[config.mk]
export PLATFORM = asap7
export DESIGN_NAME = popcount_rank_decoder
export DESIGN_NICKNAME = d
export VERILOG_FILES = /design/src/rtl/popcount_rank_decoder.sv
export SDC_FILE = /design/constraint.sdc
export NUM_CORES = 1
export LEC_CHECK = 0
export BUFFER_PORTS_ARGS = -buffer_cell BUFx4_ASAP7_75t_R
export CAP_MARGIN = 10
export CORE_MARGIN = 3
export CORE_UTILIZATION = 35
export CORNER = TC
export DETAILED_ROUTE_END_ITERATION = 8
export PLACE_DENSITY_LB_ADDON = 0.1
export SYNTH_ARGS = -nofsm -noshare
export SYNTH_HDL_FRONTEND = slang
export SYNTH_SLANG_ARGS = --single-unit
[constraint.sdc]
# times in ps, capacitances in fF
create_clock -name CLK -period 1040 [get_ports CLK]
set_clock_uncertainty 10 [all_clocks]
set_input_delay 104 -clock CLK [delete_from_list [all_inputs] [get_ports CLK]]
set_output_delay 104 -clock CLK [all_outputs]
set_load 0.5 [all_outputs]
[src/rtl/popcount_rank_decoder.sv]
// popcount_rank_decoder: bit-serial colex decoder from (popcount, rank) to a WIDTH-bit word
module popcount_rank_decoder #(
   parameter int WIDTH  = 8,
   parameter int CNT_W  = 4,
   parameter int RANK_W = 7
) (
   input  logic              CLK,
   input  logic              RESETN,
   input  logic              in_valid,
   output logic              in_ready,
   input  logic [CNT_W-1:0]  in_count,
   input  logic [RANK_W-1:0] in_rank,
   output logic              out_valid,
   input  logic              out_ready,
   output logic [WIDTH-1:0]  O,
   output logic              out_err
);
   localparam int IDX_W = $clog2(WIDTH);
   localparam int NK = 2 ** CNT_W;
   localparam logic [CNT_W-1:0] K_MAX = CNT_W'(WIDTH);
   localparam logic [IDX_W-1:0] IDX_TOP = IDX_W'(WIDTH - 1);
   localparam longint SAT = (longint'(1) << RANK_W) - 1;

   typedef enum logic [1:0] {IDLE, DECODE, DONE} state_t;

   function automatic logic [RANK_W-1:0] binom(input int n, input int m);
      int s;
      longint c;
      if (m > n) return '0;
      s = (m < n - m) ? m : n - m;
      c = 1;
      for (int j = 0; j < s; j++)
         c = (c * (n - j) / (j + 1) > SAT) ? SAT : c * (n - j) / (j + 1);
      return RANK_W'(c);
   endfunction

   logic [RANK_W-1:0] bin_tab [WIDTH+1][NK];

   for (genvar n = 0; n <= WIDTH; n++) begin : g_row
      for (genvar m = 0; m < NK; m++) begin : g_col
         localparam logic [RANK_W-1:0] V = binom(n, m);
         assign bin_tab[n][m] = V;
      end
   end

   state_t            state_q, state_d;
   logic [CNT_W-1:0]  k_q, k_d;
   logic [RANK_W-1:0] r_q, r_d;
   logic [IDX_W-1:0]  idx_q, idx_d;
   logic [WIDTH-1:0]  o_q, o_d;
   logic              err_q, err_d;
   logic [RANK_W-1:0] c_ik;
   logic              hit;
   logic              bad;

   assign c_ik = bin_tab[idx_q][k_q];
   assign hit = (k_q != '0) && (r_q >= c_ik);
   assign bad = (in_count > K_MAX) || (in_rank >= bin_tab[WIDTH][in_count]);
   assign in_ready = state_q == IDLE;
   assign out_valid = state_q == DONE;
   assign O = o_q;
   assign out_err = err_q;

   // next state: validate on accept, resolve one bit per DECODE cycle, hold in DONE until taken
   always_comb begin
      state_d = state_q;
      k_d = k_q;
      r_d = r_q;
      idx_d = idx_q;
      o_d = o_q;
      err_d = err_q;
      case (state_q)
         IDLE: if (in_valid) begin
            o_d = '0;
            err_d = bad;
            state_d = bad ? DONE : DECODE;
            k_d = bad ? k_q : in_count;
            r_d = bad ? r_q : in_rank;
            idx_d = bad ? idx_q : IDX_TOP;
         end
         DECODE: begin
            o_d[idx_q] = hit;
            r_d = hit ? r_q - c_ik : r_q;
            k_d = hit ? k_q - 1'b1 : k_q;
            idx_d = (idx_q == '0) ? idx_q : idx_q - 1'b1;
            state_d = (idx_q == '0) ? DONE : DECODE;
         end
         DONE: state_d = out_ready ? IDLE : DONE;
         default: state_d = IDLE;
      endcase
   end

   // state register with synchronous active-low reset that abandons any request in flight
   always_ff @(posedge CLK) begin
      if (!RESETN) begin
         state_q <= IDLE;
         k_q <= '0;
         r_q <= '0;
         idx_q <= '0;
         o_q <= '0;
         err_q <= 1'b0;
      end else begin
         state_q <= state_d;
         k_q <= k_d;
         r_q <= r_d;
         idx_q <= idx_d;
         o_q <= o_d;
         err_q <= err_d;
      end
   end
endmodule

---- After elaboration in Yosys (flattened, before gate mapping) ----
Memory sizes are Yosys's and may differ from the RTL's.
Cells that the tools add are included.
storage, ports and cells
  bits in read-only memories .............. 1904
  word-level logic and storage cells ...... 68
  memories ................................ 2
  register bits after elaboration ......... 25
  input bits .............................. 15
operators by class
  $add $sub $neg .......................... 3
  bitwise logic cells ..................... 3
  order comparisons ....................... 8
  equality and inequality tests ........... 6
  reductions and logical operators ........ 11
  multiplexer cells ....................... 29
memory list
  name             words  width  rd ports  clocked after memory_dff  write ports  line  text
  (no name shown)  16     112    1         0                         0            56    assign c_ik = bin_tab[idx_q][k_q];
  (no name shown)  16     7      1         0                         0            58    assign bad = (in_count > K_MAX) || (in_rank >= bin_tab[WIDTH][in_count]);
operators with widths
  operator                                                                              count
  112-bit 2-to-1 mux                                                                    2
  7-bit 2-to-1 mux                                                                      7
  7-bit binary-select mux with 4-bit select                                             1
  8-bit one-hot mux with 2 select lines                                                 1
  7-bit greater-or-equal comparator                                                     2
  7-bit one-hot mux with 2 select lines                                                 1
  4-bit 2-to-1 mux                                                                      3
  5-bit greater-or-equal comparator (second input constant)                             2
  4-bit NOT with 5-bit output                                                           2
  3-bit 2-to-1 mux                                                                      3
  8-bit bitwise mux                                                                     1
  2-bit 2-to-1 mux                                                                      4
  8-bit 2-to-1 mux                                                                      1
  2-bit inequality test (second input constant)                                         4
  4-bit one-hot mux with 2 select lines                                                 1
  4-bit AND reduction                                                                   2
  7-bit subtractor                                                                      1
  2-bit one-hot mux with 3 select lines                                                 1
  3-bit one-hot mux with 2 select lines                                                 1
  4-bit by 5-bit greater-or-equal comparator with 1-bit output (second input constant)  1
  4-bit > comparator (second input constant)                                            1
  3-bit by 4-bit < comparator with 1-bit output (second input constant)                 1
  3-bit NOT with 4-bit output                                                           1
  2-bit AND reduction                                                                   2
  13 further kinds                                                                      14

---- Logic depth before layout (Yosys ltp) ----
Gate-level depths: netlist (run 1).
  word-level depth ........................ 11
  gate-level depth with buffers ........... 13
  gate-level depth less buffers ........... 12

---- Worst setup path before layout (run 1) ----
OpenSTA, ideal clock, no wires.
  kind .................................... in2reg
  from .................................... in in_count[1]
  to ...................................... reg k_q[1]
  stages .................................. 10
  required time ........................... 1023.5 ps
  setup slack ............................. 617.1 ps
  arrival time ............................ 406.4 ps
  setup time .............................. 6.5 ps
  cells stage by stage .................... BUFx6f -> XNOR2x1 -> OR4x1 -> OA211x2 -> OA22x2 -> OA31x2 -> OR4x1 -> BUFx6f -> AO32x1 -> AO32x2
between the ends
  cells in the longest elaborated chain, start to end .. 8
ends and longest elaborated chain
  what                                                 line  text
  start: declaration                                   11    input logic [CNT_W-1:0] in_count,
  4-bit NOT with 5-bit output (implied by the code)    58
  memory 16 x 7 bit                                    -
  7-bit 2-to-1 mux (implied by the code) (2 in a row)  58
  7-bit greater-or-equal comparator                    58
  1-bit logical OR                                     58
  2-bit inequality test (no source line)               -
  4-bit AND reduction (no source line)                 -
  end signal: assignment                               104   k_q <= k_d;
  end: declaration                                     47    logic [CNT_W-1:0] k_q, k_d;
Several ways; a longest one is shown, not always the timed one. The select of a mux whose other input is x is not followed.
A chain may end at the register's enable or synchronous reset.

---- Worst setup path after layout (run 1) ----
  from .................................... reg idx_q[0]
  to ...................................... reg r_q[6]
between the ends
  cells in the longest elaborated chain, start to end .. 11
ends and longest elaborated chain
  what                                                     line  text
  start: declaration                                       49    logic [IDX_W-1:0] idx_q, idx_d;
  start signal: assignment                                 106   idx_q <= idx_d;
  3-bit NOT with 4-bit output (implied by the code) *      56
  memory 16 x 112 bit *                                    -
  112-bit 2-to-1 mux (implied by the code) * (2 in a row)  56
  7-bit binary-select mux with 4-bit select *              56
  7-bit 2-to-1 mux (implied by the code) * (2 in a row)    56
  7-bit greater-or-equal comparator                        57    assign hit = (k_q != '0) && (r_q >= c_ik);
  1-bit logical AND                                        57
  2-bit inequality test (no source line)                   -
  4-bit AND reduction (no source line)                     -
  end signal: assignment                                   105   r_q <= r_d;
  end: declaration                                         48    logic [RANK_W-1:0] r_q, r_d;
Every way passes the cells marked *; elsewhere a longest branch is shown, timed or not. The select of a mux whose other input is x is not followed.

==> results of run 1 <==
==> logic make-up (layout without fill, tap and decap cells) <==
family	after synthesis	in the layout	synth area share, %
buffers and inverters	53	62	9.66
AOI/OAI and AO/OA	109	109	39.6
and+or+nand+nor	92	92	23.3
xor gates and xnor gates	12	12	5.46
adders and majority gates	4	4	1.67
DFF	25	25	20.4
==> layout make-up <==
type	count	area (sq um)	share of cell area, %
multi-input cells	217	25.0	64.5
clock buffers	3	0.219	0.563
flip-flops and latches	25	7.29	18.8
clock inverters	1	0.117	0.300
well taps	72	2.10	5.41
inverters	33	1.52	3.91
repair buffers	25	2.55	6.57
==> layer usage <==
layer	vias up	global-route usage [%]	part of all wire [%]
M3	130	7.49	47
M7	-	0	0
M6	0	0	0
M2	1515	8.85	40
M1	1085	-	-
M5	0	0.891	2.2
M4	14	1.52	10
==> cell usage in the layout, fill, tap and decap left out, types with 4 or more instances in the layout <==
cell type   n
AND2x2     22
AND3x1     24
AND4x1      4
AO21x1     19
AO221x1     5
AO32x1      6
AOI211x1   12
AOI21x1     9
BUFx4      25
DFFHQNx1   25
INVx1      28
INVx2       5
NAND2x1    10
NOR2x1     11
OA211x2    11
OA21x2     18
OA31x2      4
OAI21x1     4
OAI22x1     6
OR2x2       4
OR3x1       9
OR4x1       6
XNOR2x2     9
==> through the flow <==
| step | utilization, % | total power (uW) |
|---|---|---|
| finish | 39.8 | 62.9 |
| CTS | 39.8 | 63.4 |
| global placement | 39.4 | 50.1 |
| detailed placement | 39.4 | 50.0 |
| global route | 39.8 | 65.0 |
| floorplan | - | 46.4 |
==> registers in the layout, summed over array words and instances (netlist names) <==
signal   flops
idx_q        3
k_q          4
state_q      2
out_err      1
O            8
r_q          7
==> critical path: stages (launching register included) <==
cell and delay [ps]:
DFFHQNx1 106, INVx1 51, AO21x1 33, AO221x1 39
NAND2x1 24, FAx1 38, NOR2x1 20, MAJx2 27
AOI211x1 16, MAJx2 38, MAJx2 29, OAI22x1 13
AO32x1 33
==> report_power, final <==
part,switching (uW),internal (uW)
clock network,10.5,3.76
registers,1.51,29.1
logic,8.92,9.06
total,21.0,41.9
==> path summary, 6_finish.rpt <==
kind,to,cells past startpoint,start
max,r_q[6],12,idx_q[0]
min reg2reg,O[0],2,O[0]
max reg2reg,r_q[6],12,idx_q[0]
min,O[0],2,O[0]
==> results.md, run 1 <==
* Flop2flop setup slack at 548 ps
* Die Y at 16.1 microns
* Layout Cells excl Fill at 376
* Vias per cell at 7.30
* Ys flop type: DFFHQNx1
* Initial Util at 36.6%
* CTS tree: built
* IO Count at 26
* Asr flop ratio synth at 0%
* Antenna Nets Post-Route at 0
* Pwr dens at 1620 nW/um^2
* Drt total wl at 860 microns
* First-pass GRT wire length at 1330 microns
* Post-route clock period utilization at 47.3%
* Reg clk slew, reported paths at 53 ps
* CP Capture Type: register
* Achievable frequency at 2030 MHz
* Max-slew headroom at 39.8%
* Pre-CTS setup slack at 557 ps
* Core area at 97.6 sq um
* Commonest cells post-synth: INVx1, DFFHQNx1, AND3x1, AND2x2, AO21x1
* H-tree levels at 1
* Syn_area_per_cell at 0.121 sq um
* Grt ovf at 0
* Outcome: finished clean
* Synth top area share at 20.4%
* Worst hold path type: reg2reg
* Setup bufs post-CTS at 0
* DP HPWL at 671 microns
* M3 WL at 408 microns
* Most numerous cell in the Yosys netlist: INVx1
* Rows at 36
* Worst EP arrival at 526 ps
* Via count at 2744
* Worst VDD drop at 0.439 mV
* Worst-skew pair later-pin latency at 55 ps
* I/O Buffers at 25
* Fin. max-slew vios at 0
* Avg WL per Cell at 2.29 microns
* CTS hold repair buffers at 0
* Layout cell share with drive strength beyond 1 at 38.2%
* Vias in the first global route at 2492
* Maxcap violations at 0
* Setup_tns at 0 ps
* Register area share after synthesis at 20.4%
* Die area at 260 sq um
* Gpl congestion at 0.574
* M2 Wirelength at 345 microns
* Die W at 16.1 microns
* Placed cells at 372
* Number of cells upsized or downsized after cts at 0
* Hold Vio Cnt, Final at 0
* WHS at 55.6 ps
* Setup violators final at 0
* RSZ-0062 raised after global routing: no
* CP max FO at 13
* Final nets at 321
* Synth warn at 1
* Largest net degree at the start of global routing at 25
* GR Util All Layers at 3.88%
* Num Clock Sinks at 25
* Syn Inst Count at 295
* Post-Syn Nets at 311
* CP Data Required Time at 1074 ps
* Post-DP Area at 38.5 sq um
* Remaining DRCs at 0
* Count of state elements after synthesis at 25
* Setup Crit Path Kind: reg2reg
* Root buf cell: BUFx2
* Diodes inserted at 0
* Period minus WS final at 492 ps
* Area Overhead vs Synth at 8.52%
* Synthesized area at 35.8 sq um
* 1st-pass router iterations at 3
* Top cells by area, synth: DFFHQNx1, AND3x1, AOI211x1
* Biggest area consumer among synthesized cells: DFFHQNx1
* Netlist cell types at 39
* Worst Slack Setup Final at 548 ps
* Static Leak at 0.0362 uW
* Max clock buf depth at 2
* Critical Path Source Type: register
* M4 WL at 86 microns
* Worst-Margin Slew at 193 ps
* 1st-iter DRT viols at 113
* Num CTS Buffers at 3
* Filler Cells Inserted at 518
* Final Instance Area at 38.8 sq um
(Power assumes the default switching activity.)
==> run 2, diff against run 1 <==
==> constraint.sdc (replaced) <==
# times in ps, capacitances in fF
create_clock -name CLK -period 470 [get_ports CLK]
set_clock_uncertainty 10 [all_clocks]
set_input_delay 47 -clock CLK [delete_from_list [all_inputs] [get_ports CLK]]
set_output_delay 47 -clock CLK [all_outputs]
set_load 0.5 [all_outputs]
==> run 2 against run 1 <==
Effect of this change: sequential cell count unchanged; fmax increased by 8.4%; clock-buffer cell count unchanged; combinational power increased by 130%; cell count increased by 2.4%; die area unchanged; first-iteration DRC count decreased by 45%; total power increased by 120%; largest cell class unchanged; non-clock buffer count increased by 9; worst setup slack got worse by 530 ps.
==> results.md, run 2 (synthesized netlist as in run 1, its figures left out) <==
* Outcome: finished clean
* H-tree levels at 1
* Worst-skew pair later-pin latency at 57 ps
* CP Capture Type: register
* Most common cell after layout, fill and taps aside: INVx1
* IO Count at 26
* Avg WL per Cell at 2.23 microns
* CP Cell Sequence: INVx2 -> OA31x2 -> AO221x1 -> NAND2x1 -> FAx1 -> NOR2x1 -> MAJx2 -> AOI211x1 -> MAJx2 -> MAJx2 -> OAI22x1 -> AO32x1
* CP top delay family: adder cells
* Clk pwr share at 22.8%
* Vias per cell at 6.95
* M4 WL at 70 microns
* Hold Vio Cnt, Final at 0
* Worst path most repeated cell: MAJx2
* Setup_tns at 0 ps
* Maxcap violations at 0
* Period minus WS final at 454 ps
* Antenna Nets Post-Route at 0
* GR Util All Layers at 3.88%
* Max-slew headroom at 68.2%
* Switch share at 33.4%
* Critical Path Source Type: register
* CP Data Required Time at 506 ps
* M2 Wirelength at 357 microns
* Flop2flop setup slack at 16 ps
* Sequential Power Share at 47.8%
* CTS tree: built
* CP max FO at 9
* Die W at 16.1 microns
* Grt ovf at 0
* Area Overhead vs Synth at 10.9%
* 1st-iter DRT viols at 62
* Die area at 260 sq um
* Most frequent cells in the layout: INVx1, DFFHQNx1, BUFx4, AND3x1, AND2x2
* Layout cell share with drive strength beyond 1 at 39.9%
* RSZ-0062 raised after global routing: no
* Worst EP arrival at 490 ps
* Logic pwr share at 29.4%
* Initial Util at 36.6%
* Setup Crit Path Kind: reg2reg
* Setup violators final at 0
* Worst-Margin Slew at 102 ps
* Worst Path Buf+Inv at 1
* Slowest stage delay, CP at 95 ps
* DP HPWL at 682 microns
* First-pass GRT wire length at 1330 microns
* I/O Buffers at 25
* CTS hold repair buffers at 0
* Rows at 36
* Reg clk slew, reported paths at 56 ps
* Number of cells upsized or downsized after cts at 0
* Drt total wl at 857 microns
* Largest net degree at the start of global routing at 25
* CP max stage cell: DFFHQNx1
* Gpl congestion at 0.571
* Num CTS Buffers at 3
* Root buf cell: BUFx2
* 1st-pass router iterations at 4
* Diodes inserted at 0
* Fin. max-slew vios at 0
* Final nets at 330
* Post-DP Area at 39.2 sq um
* M3 WL at 410 microns
* Worst VDD drop at 1.03 mV
* Final Instance Area at 39.7 sq um
* Remaining DRCs at 0
* Max clock buf depth at 2
* Power Internal at 93.5 uW
* Worst hold path type: in2reg
* Post-route clock period utilization at 96.6%
* Num Clock Sinks at 25
* Pwr dens at 3540 nW/um^2
* Vias in the first global route at 2562
* Max FFs per register at 8
* Achievable frequency at 2200 MHz
* NetSw at 46.9 uW
* Static Leak at 0.0382 uW
* Via count at 2677
* Core area at 97.6 sq um
* Die Y at 16.1 microns
run 2: cell types whose count changed in the layout (fill, tap and decap cells not counted):
cell / delta
BUFx3: +8
BUFx6f: +1
run 2: final timing paths:
| check | cells past startpoint | end | from |
|---|---|---|---|
| max reg2reg | 12 | r_q[6] | k_q[2] |
| max | 12 | r_q[6] | k_q[2] |
| min | 3 | r_q[5] | in_rank[5] |
| min reg2reg | 2 | O[0] | O[0] |
run 2: timing repair:
action / in CTS / in global routing
setup buffers: 0 / 2
hold endpoints to repair: 0 / 0
setup endpoints to repair: 0 / 1
run 2: metrics by stage:
step / total power, uW / util (%) / setup slack [ps] / cells / hold slack (ps)
floorplan: 103 / - / 47.6 / 295 / 53.5
global placement: 111 / 40.1 / 19.7 / 379 / 55.2
detailed placement: 111 / 40.1 / 18.3 / 379 / 56.0
CTS: 141 / 40.5 / 14.2 / 383 / 15.6
global route: 146 / 40.6 / 0.287 / 385 / 16.3
finish: 140 / 40.6 / 16.1 / 385 / 16.3
run 2: cell type report:
| cell class | instances | area (sq um) |
|---|---|---|
| clock inverters | 1 | 0.117 |
| flip-flops and latches | 25 | 7.29 |
| well taps | 72 | 2.10 |
| inverters | 33 | 1.52 |
| clock buffers | 3 | 0.219 |
| repair buffers | 34 | 3.40 |
| fillers | 530 | 58.0 |
| multi-input cells | 217 | 25.0 |
run 2: power by group through the flow:
| stage | clock network, uW | logic, uW | registers [uW] |
|---|---|---|---|
| 5_1_grt | 35.3 | 43.5 | 67.4 |
| 3_5_place_dp | 0 | 41.1 | 70.2 |
| 4_1_cts | 32.9 | 41.2 | 67.3 |
| 3_3_place_gp | 0 | 41.2 | 70.2 |
| 2_1_floorplan | 0 | 34.4 | 68.3 |
| 6_report | 32.0 | 41.4 | 67.2 |
run 2: worst min-delay path, cell delays in order:
cell	delay, ps
BUFx4	25
AOI211x1	15
AOI211x1	17
run 2: routing by layer:
| metal | GRT usage [%] | up-vias | share of wire (%) |
|---|---|---|---|
| M1 | - | 1103 | - |
| M2 | 8.72 | 1459 | 42 |
| M3 | 7.73 | 101 | 48 |
| M4 | 1.31 | 14 | 8.2 |
| M5 | 0.922 | 0 | 2.2 |
| M6 | 0 | 0 | 0 |
| M7 | 0 | - | 0 |
==> run 3, diff against run 2 <==
--- a/config.mk
+++ b/config.mk
@@ -6,7 +6,6 @@
 export NUM_CORES = 1
 export LEC_CHECK = 0
 export BUFFER_PORTS_ARGS = -buffer_cell BUFx4_ASAP7_75t_R
-export CAP_MARGIN = 10
 export CORE_MARGIN = 3
 export CORE_UTILIZATION = 35
 export CORNER = TC
==> constraint.sdc (replaced) <==
# times in ps, capacitances in fF
create_clock -name CLK -period 470 [get_ports CLK]
set_clock_uncertainty 10 [all_clocks]
set_input_delay 23.5 -clock CLK [delete_from_list [all_inputs] [get_ports CLK]]
set_output_delay 23.5 -clock CLK [all_outputs]
set_load 0.5 [all_outputs]
==> run 3 against run 2 <==
Effect of this change: largest power group unchanged; first-iteration DRC count grew 21%; clock-buffer cell count unchanged; combinational power barely moved; largest cell class unchanged; critical path depth is 1 lower.
==> results.md, run 3 (synthesized netlist as in run 1, its figures left out) <==
* Die area at 260 sq um
* Max FFs per register at 8
* Max clock buf depth at 2
* Setup_tns at 0 ps
* Most frequent cells in the layout: INVx1, DFFHQNx1, BUFx4, AND3x1, AND2x2
* RSZ-0062 raised after global routing: no
* Static Leak at 0.0378 uW
* Final nets at 330
* Num Clock Sinks at 25
* H-tree levels at 1
* FF-to-FF path depth at 11
* Pwr dens at 3530 nW/um^2
* Flop2flop setup slack at 17 ps
* Antenna Nets Post-Route at 0
* DP HPWL at 680 microns
* Largest net degree at the start of global routing at 25
* CTS tree: built
* M4 usage at 1.29%
* FF-to-FF Start: idx_q[0]
* Worst-Margin Slew at 102 ps
* Max-slew headroom at 68.0%
* Filler Cells Inserted at 522
* Vias per cell at 7.01
* 1st-pass router iterations at 3
* M3 usage at 7.45%
* Root buf cell: BUFx2
* Layout cell share with drive strength beyond 1 at 39.9%
* Die Y at 16.1 microns
* Die W at 16.1 microns
* Most common cell after layout, fill and taps aside: INVx1
* Remaining DRCs at 0
* Reg clk slew, reported paths at 53 ps
* IO Count at 26
* Post-route clock period utilization at 96.4%
* Worst Setup EP: r_q[4]
* Hold depth at 4
* R2r endpoint: r_q[4]
* Setup violators final at 0
* Drt total wl at 849 microns
* Avg WL per Cell at 2.21 microns
* GR Util All Layers at 3.82%
* Area Overhead vs Synth at 10.8%
* Setup Crit Path Kind: reg2reg
* Maxcap violations at 0
* CP Capture Type: register
* Outcome: finished clean
* Vias in the first global route at 2535
* Worst hold start: in_rank[4]
* Number of cells upsized or downsized after cts at 0
* Pre-CTS setup slack at 21.5 ps
* Core area at 97.6 sq um
* CP Data Required Time at 499 ps
* Period minus WS final at 453 ps
* Worst EP arrival at 482 ps
* Via count at 2700
* Initial Util at 36.6%
* I/O Buffers at 25
* WHS at 0.621 ps
* Critical Path Source Type: register
* 1st-iter DRT viols at 75
* Rows at 36
* Fin. max-slew vios at 0
* Num CTS Buffers at 3
* Setup crit start: idx_q[0]
* CP max FO at 8
* Worst-skew pair later-pin latency at 56 ps
* Worst hold path type: in2reg
* Setup bufs post-CTS at 0
* Worst VDD drop at 0.732 mV
* First-pass GRT wire length at 1310 microns
* M2 Use GR at 8.63%
* Grt ovf at 0
* Worst Slack Setup Final at 16.8 ps
* Achievable frequency at 2210 MHz
* Diodes inserted at 0
* Gpl congestion at 0.570
* Most used routing layer: M2
* Hold Vio Cnt, Final at 0
==> run 3: cell count changes in the layout (fill, tap and decap cells not counted) <==
| cell | change |
|---|---|
| BUFx3 | -3 |
| BUFx2 | +3 |
==> run 3: worst max-delay path: stages (launching register included) <==
cell and delay, ps:
DFFHQNx1 80, INVx1 44, AND4x1 36, AO221x1 40
NAND2x1 18, FAx1 46, NOR2x1 22, MAJx2 31
AOI211x1 25, XNOR2x2 42, AO221x1 30, AOI21x1 13
==> run 3: cell type report <==
| class | instances | area [sq um] | area share, % |
|---|---|---|---|
| Clock buffer | 3 | 0.219 | 0.552 |
| Multi-Input combinational cell | 217 | 25.0 | 63.2 |
| Inverter | 33 | 1.52 | 3.83 |
| Timing Repair Buffer | 34 | 3.35 | 8.46 |
| Sequential cell | 25 | 7.29 | 18.4 |
| Clock inverter | 1 | 0.117 | 0.294 |
| Tap cell | 72 | 2.10 | 5.30 |
==> run 3: worst min-delay path by stage <==
stage and endpoint:
3_3_place_gp O[0], 6_report r_q[4], 3_5_place_dp O[0], 5_1_grt r_q[4], 2_1_floorplan r_q[5], 4_1_cts r_q[4]
==> run 3: metal layers <==
layer	vias up	routed length [microns]	share of wire (%)
M1	1103	-	-
M2	1499	355	42
M3	85	405	48
M4	13	66	7.8
M5	0	21	2.5
M6	0	0	0
M7	-	0	0
==> run 3: power breakdown <==
part | total (uW) | switching [uW] | internal, uW
Sequential | 67.2 | 2.81 | 64.4
Clock | 31.5 | 23.2 | 8.30
Combinational | 41.2 | 20.4 | 20.8
Total | 140 | 46.4 | 93.5
==> run 3: per-stage QoR <==
stage	cell area [sq um]	cells	util, %	power [uW]
2_1_floorplan	35.8	295	-	103
3_3_place_gp	39.1	378	40.0	111
3_5_place_dp	39.1	378	40.0	111
4_1_cts	39.6	385	40.6	141
5_1_grt	39.6	385	40.6	144
6_report	39.6	385	40.6	140
==> run 3: repair_timing <==
action	4_1_cts	5_1_grt
endpoints found under the hold margin	12	0
setup endpoints to repair	0	0
hold buffers	3	0
